File: src/rtl/lamp_fpu_fract_sqrt_gen_pkg.sv
// Shared types and constant generators for the Goldschmidt sqrt / inverse-sqrt unit.
// All fixed-point constants are Q1.(w-1) and are derived per datapath width w.
package lamp_fpu_fract_sqrt_gen_pkg;

  typedef enum logic [2:0] {
    ST_IDLE,
    ST_B,
    ST_R,
    ST_XY,
    ST_FIN,
    ST_DONE
  } sqrt_state_t;

  function automatic logic [63:0] one_q(input int w);
    return 64'd1 << (w - 1);
  endfunction

  // Needs w+1 bits: 3.0 does not fit a Q1 format.
  function automatic logic [63:0] three_q(input int w);
    return 64'd3 << (w - 1);
  endfunction

  // floor(sqrt(2) * 2^(w-1)) == isqrt(2^(2w-1)), bitwise integer square root.
  function automatic logic [63:0] sqrt2_q(input int w);
    logic [63:0] n;
    logic [63:0] r;
    logic [63:0] b;
    n = 64'd1 << (2 * w - 1);
    r = 64'd0;
    for (int i = 31; i >= 0; i--) begin
      b = r | (64'd1 << i);
      if (b * b <= n) r = b;
    end
    return r;
  endfunction

endpackage

File: src/rtl/lamp_fpu_sqrt_lzc.sv
// Combinational leading-zero counter; an all-zero input yields DW.
module lamp_fpu_sqrt_lzc #(
  parameter int DW = 8,
  parameter int CW = $clog2(DW + 1)
) (
  input  logic [DW-1:0] a,
  output logic [CW-1:0] cnt
);

  always_comb begin
    cnt = CW'(DW);
    for (int i = 0; i < DW; i++) begin
      if (a[i]) cnt = CW'(DW - 1 - i);
    end
  end

endmodule

File: src/rtl/lamp_fpu_fract_sqrt_gen.sv
// Goldschmidt sqrt / inverse-sqrt of a significand with normalised result and exponent adjust.
// Optional macro LAMP_SQRT_EARLY_EXIT_EN: leave the iteration loop as soon as r has converged to 1.0.
module lamp_fpu_fract_sqrt_gen
  import lamp_fpu_fract_sqrt_gen_pkg::*;
#(
  parameter int F_DW    = 7,
  parameter int PREC_DW = 8,
  parameter int ITERS   = 4
) (
  input  logic              clk,
  input  logic              rst,
  input  logic              valid_i,
  output logic              ready_o,
  input  logic [F_DW:0]     s_i,
  input  logic              is_exp_odd_i,
  input  logic              invSqrt_i,
  input  logic              special_i,
  output logic              valid_o,
  input  logic              ready_i,
  output logic [F_DW+PREC_DW:0] res_o,
  output logic [4:0]        exp_adj_o
);

  localparam int SW  = 1 + F_DW;
  localparam int W   = 1 + F_DW + PREC_DW;
  localparam int LZW = $clog2(SW + 1);
  localparam logic [W-1:0] ONE   = W'(one_q(W));
  localparam logic [W:0]   THREE = (W + 1)'(three_q(W));
  localparam logic [W-1:0] SQRT2 = W'(sqrt2_q(W));

  // Handshake: an operand transfers on a rising edge with valid_i & ready_o;
  // a result transfers on a rising edge with valid_o & ready_i; valid_o and
  // the result stay stable until that transfer.

  sqrt_state_t state_q, state_d;
  logic [W-1:0]   b_q, r_q, x_q, y_q, res_q;
  logic [4:0]     adj_q;
  logic [3:0]     cnt_q;
  logic [LZW-1:0] lz, lz_q;
  logic           odd_q, inv_q;

  function automatic logic [W-1:0] mul_q(input logic [W-1:0] a, input logic [W-1:0] c);
    logic [2*W-1:0] p;
    p = {{W{1'b0}}, a} * {{W{1'b0}}, c};
    return W'(p >> (W - 1));
  endfunction

  function automatic logic [W-1:0] half3(input logic [W-1:0] v);
    logic [W:0] d;
    d = THREE - {1'b0, v};
    return W'(d >> 1);
  endfunction

  lamp_fpu_sqrt_lzc #(.DW(SW), .CW(LZW)) u_lzc (
    .a   (s_i),
    .cnt (lz)
  );

  // Seeding happens on the accept edge, so the first busy cycle is already B.
  logic [W-1:0] f_init, r_init, x_init;
  logic [W-1:0] b_next, r_next, x_next, y_next;
  always_comb begin
    f_init = {s_i, {PREC_DW{1'b0}}} << lz;
    r_init = half3(f_init);
    x_init = mul_q(f_init, r_init);
    b_next = mul_q(mul_q(b_q, r_q), r_q);
    r_next = half3(b_q);
    x_next = mul_q(x_q, r_q);
    y_next = mul_q(y_q, r_q);
  end

  logic signed [4:0] e, e_even, half_e, adj;
  logic [W-1:0] base, prod, res_fin;
  always_comb begin
    e      = $signed({4'd0, odd_q}) - $signed(5'(lz_q));
    base   = inv_q ? y_q : x_q;
    prod   = base;
    e_even = e;
    // Odd exponent: pull one factor of sqrt(2) into the mantissa; the
    // inverse root needs 2^-1/2 = sqrt(2)/2, hence the opposite step.
    if (e[0]) begin
      prod   = mul_q(base, SQRT2);
      e_even = inv_q ? e + 5'sd1 : e - 5'sd1;
    end
    half_e  = e_even >>> 1;
    adj     = inv_q ? -half_e : half_e;
    res_fin = prod;
    if (!prod[W-1]) begin
      res_fin = prod << 1;
      adj     = adj - 5'sd1;
    end
  end

  always_comb begin
    state_d = state_q;
    case (state_q)
      ST_IDLE: if (valid_i) state_d = special_i ? ST_DONE : ST_B;
`ifdef LAMP_SQRT_EARLY_EXIT_EN
      ST_B:    state_d = (r_q == ONE) ? ST_FIN : ST_R;
`else
      ST_B:    state_d = ST_R;
`endif
      ST_R:    state_d = ST_XY;
      ST_XY:   state_d = (cnt_q == 4'(ITERS - 1)) ? ST_FIN : ST_B;
      ST_FIN:  state_d = ST_DONE;
      ST_DONE: if (ready_i) state_d = ST_IDLE;
      default: state_d = ST_IDLE;
    endcase
  end

  always_ff @(posedge clk or posedge rst) begin
    if (rst) state_q <= ST_IDLE;
    else     state_q <= state_d;
  end

  always_ff @(posedge clk or posedge rst) begin
    if (rst) begin
      b_q   <= '0;
      r_q   <= '0;
      x_q   <= '0;
      y_q   <= '0;
      res_q <= '0;
      adj_q <= '0;
      cnt_q <= '0;
      lz_q  <= '0;
      odd_q <= 1'b0;
      inv_q <= 1'b0;
    end else begin
      case (state_q)
        ST_IDLE: if (valid_i) begin
          odd_q <= is_exp_odd_i;
          inv_q <= invSqrt_i;
          lz_q  <= lz;
          b_q   <= f_init;
          r_q   <= r_init;
          y_q   <= r_init;
          x_q   <= x_init;
          cnt_q <= '0;
          if (special_i) begin
            res_q <= '0;
            adj_q <= '0;
          end
        end
        ST_B:  b_q <= b_next;
        ST_R:  r_q <= r_next;
        ST_XY: begin
          x_q   <= x_next;
          y_q   <= y_next;
          cnt_q <= cnt_q + 4'd1;
        end
        ST_FIN: begin
          res_q <= res_fin;
          adj_q <= adj;
        end
        default: ;
      endcase
    end
  end

  assign ready_o   = (state_q == ST_IDLE) && !rst;
  assign valid_o   = (state_q == ST_DONE);
  assign res_o     = res_q;
  assign exp_adj_o = adj_q;

endmodule
File: config.mk
export PLATFORM = ihp-sg13g2
export DESIGN_NAME = lamp_fpu_fract_sqrt_gen
export DESIGN_NICKNAME = d
export VERILOG_FILES = /design/src/rtl/lamp_fpu_fract_sqrt_gen_pkg.sv /design/src/rtl/lamp_fpu_sqrt_lzc.sv /design/src/rtl/lamp_fpu_fract_sqrt_gen.sv
export SDC_FILE = /design/constraint.sdc
export NUM_CORES = 2
export LEC_CHECK = 0
export ABC_AREA = 1
export BUFFER_PORTS_ARGS = -buffer_cell sg13g2_buf_4
export CORE_MARGIN = 20
export CORE_UTILIZATION = 60
export DETAILED_ROUTE_END_ITERATION = 8
export PLACE_DENSITY = 0.82
export SLEW_MARGIN = 15
export SYNTH_ARGS = -nofsm -noshare
export SYNTH_HDL_FRONTEND = slang
export SYNTH_SLANG_ARGS = --single-unit
File: constraint.sdc
create_clock -name clk -period 5.6 [get_ports clk]
set_clock_uncertainty 0.2 [all_clocks]
set_input_delay 0.56 -clock clk [delete_from_list [all_inputs] [get_ports clk]]
set_output_delay 0.56 -clock clk [all_outputs]
set_load 0.05 [all_outputs]
==> qor.csv <==
metric;value;unit
synth top area cells;xor2_1 16%, nand2_1 16%, xnor2_1 14%;
failing checks;fanout limit, setup timing;
tapcell count;0;
Clk pin slew, worst setup/hold paths;0.03;ns
Slew HR;0.750;
TNS Setup;-35.42;ns
CTS Buffer Depth;2;
Root Driver;buf_16;
top_reg_cell synth;dfrbpq_1;
Hold Crit Depth;2;
Post-Route WL;254000;um
gpl congestion;0.536;
FMAX;124;MHz
core area;139000;um^2
status;finished with violations;
antenna cells;0;
GRT Overall Usage;0.169;
clk sinks;98;
post-detailed-route wirelength per cell;23.2;um
slowest CP cell;dfrbpq_2;
cells on worst reg2reg path;66;
std cell rows;98;
DRC violation total after the first TritonRoute iteration;6561;
first-pass GRT wire length;364000;um
syn_area_per_cell;9.83;um^2
Slew Limit Fails;0;
slowest stage delay, CP;0.23;ns
Die Y;415;um
WP depth;66;
max-fanout violation count;1;
DR DRC count;0;
Vias;67100;
die area;172000;um^2
CTS Buf Count;17;
min Tclk post-route;8.05;ns
fin worst setup slack;-2.45;ns
pin count of the biggest net entering global routing;17;
CP max FO;5;
syn nets;8612;
share of cells above drive strength 1;0.0745;
Mapped Area;84500;um^2
Total Nets Final;10900;
Ports;38;
# setup viols final;20;
initial antenna violation count;0;
CP required;5.49;ns
CP Buf/Inv Count;14;
Clock Latency Late Sink;0.23;ns
total global routing overflow;0;
width of the die;415;um
sequential cell area fraction in the yosys report;0.0568;
Area Growth Syn to Fin;23.3;%
area share of the largest cell type after synthesis;0.159;
most numerous cell in the Yosys netlist;nand2_1;
post-route ant nets;0;
area leader, netlist;xor2_1;
hold buffers post-CTS;0;
crit path kind;reg -> reg;
CTS H-Tree Depth;4;
number of global-route vias before repair;57700;
max-cap violation count;0;
CP delay by family, top;simple AND/OR/NAND/NOR gates;
Initial Utilization;0.609;
detailed placement HPWL;177000;um
Arr. time, crit path;7.94;ns
Slew @ Worst Pin;0.626;ns
top cells by count, synth;1842 x nand2_1, 992 x inv_1, 927 x xor2_1;
Hold/Removal Path Class;reg -> reg;
DR vias/cell;6.13;
Ys Warns;1;
flops & latches, synth;98;
RSZ-0062 raised after global routing;true;
# port buffers;37;
Most common cell on crit path;nand2_2;
CTS tree;built;
Startpoint Class;register;
Netlist cell types;34;
crit end category;register;
hold violation count in the final report;0;
Post-Syn Instances;8597;
drt pass-1 iters;5;
period utilization;1.44;
[path summary, 6_finish.rpt]
path / start / endpoint / slack [ns]
max reg2reg: b_q[4] / b_q[6] / -2.45
min reg2reg: res_o[5] / res_o[5] / 0.1
max in group asynchronous: rst / res_o[11] / 3.55
min in group asynchronous: rst / r_q[12] / 0.60
min: res_o[5] / res_o[5] / 0.1
max: b_q[4] / b_q[6] / -2.45
[per-layer routing]
layer / vias to the layer above / wire (um) / global-route usage
Metal5: - / 1760 / 0.000315
Metal4: 304 / 51200 / 0.0408
Metal3: 6785 / 91100 / 0.230
Metal2: 28900 / 110000 / 0.427
Metal1: 31100 / - / -
[metrics by stage]
stage | hold slack [ns] | util | std cells | area [um^2] | setup WS, ns
after CTS | 0.104 | 0.734 | 10800 | 102000 | -1.06
after detailed placement | 0.0954 | 0.704 | 10400 | 97800 | -1.37
after global placement | 0.0873 | 0.704 | 10400 | 97800 | -1.02
final | 0.0984 | 0.751 | 10900 | 104000 | -2.45
after global routing | 0.110 | 0.751 | 10900 | 104000 | -2.77
after floorplan | 0.0798 | - | 8597 | 84500 | -0.515
[cells in the final DEF (no fill, tap or decap), drive strengths merged, types with 274 or more instances in the layout]
master	n
a21oi	625
nand3	423
buf	2757
xor2	927
nand2b	274
nand2	1976
inv	1018
o21ai	308
nor2	923
xnor2	825
[registers in the layout (all words and copies together), names as in the netlist]
name / count
b_q: 16
r_q: 16
res_o: 16
x_q: 16
y_q: 16
exp_adj_o: 5
cnt_q: 4
lz_q: 4
state_q: 3
inv_q: 1
odd_q: 1
[area by class of cell]
class	instances	area (um^2)
multi-input combinational	7070	71100
fill	5932	34600
timing repair buffer	2740	21900
inverter	1004	5520
sequential	98	4840
clock buffer	17	771
clock inverter	14	76.2
[cells by family after synthesis]
kind of cell              after synthesis  synth area share
DFF                                    98            0.0568
muxes                                   1          0.000215
xor gates and xnor gates             1752             0.301
buffers and inverters                1429             0.116
AOI/OAI and AO/OA                    1165             0.134
and+or+nand+nor                      4152             0.392
[worst min-delay path, cell delays in order, from the launching register on]
cell	delay, ns
dfrbpq_1	0.17
inv_1	0.04
o21ai_1	0.05
[what timing repair did]
| item | CTS | global route |
|---|---|---|
| setup buffers | 300 | 189 |
| pin swaps | 226 | 376 |
| endpoints found under the setup margin | 25 | 35 |
| gates resized for setup | 274 | 240 |
Power is not shown: default switching activity piles up to over one toggle a cycle in this logic, so the estimate is an artifact.
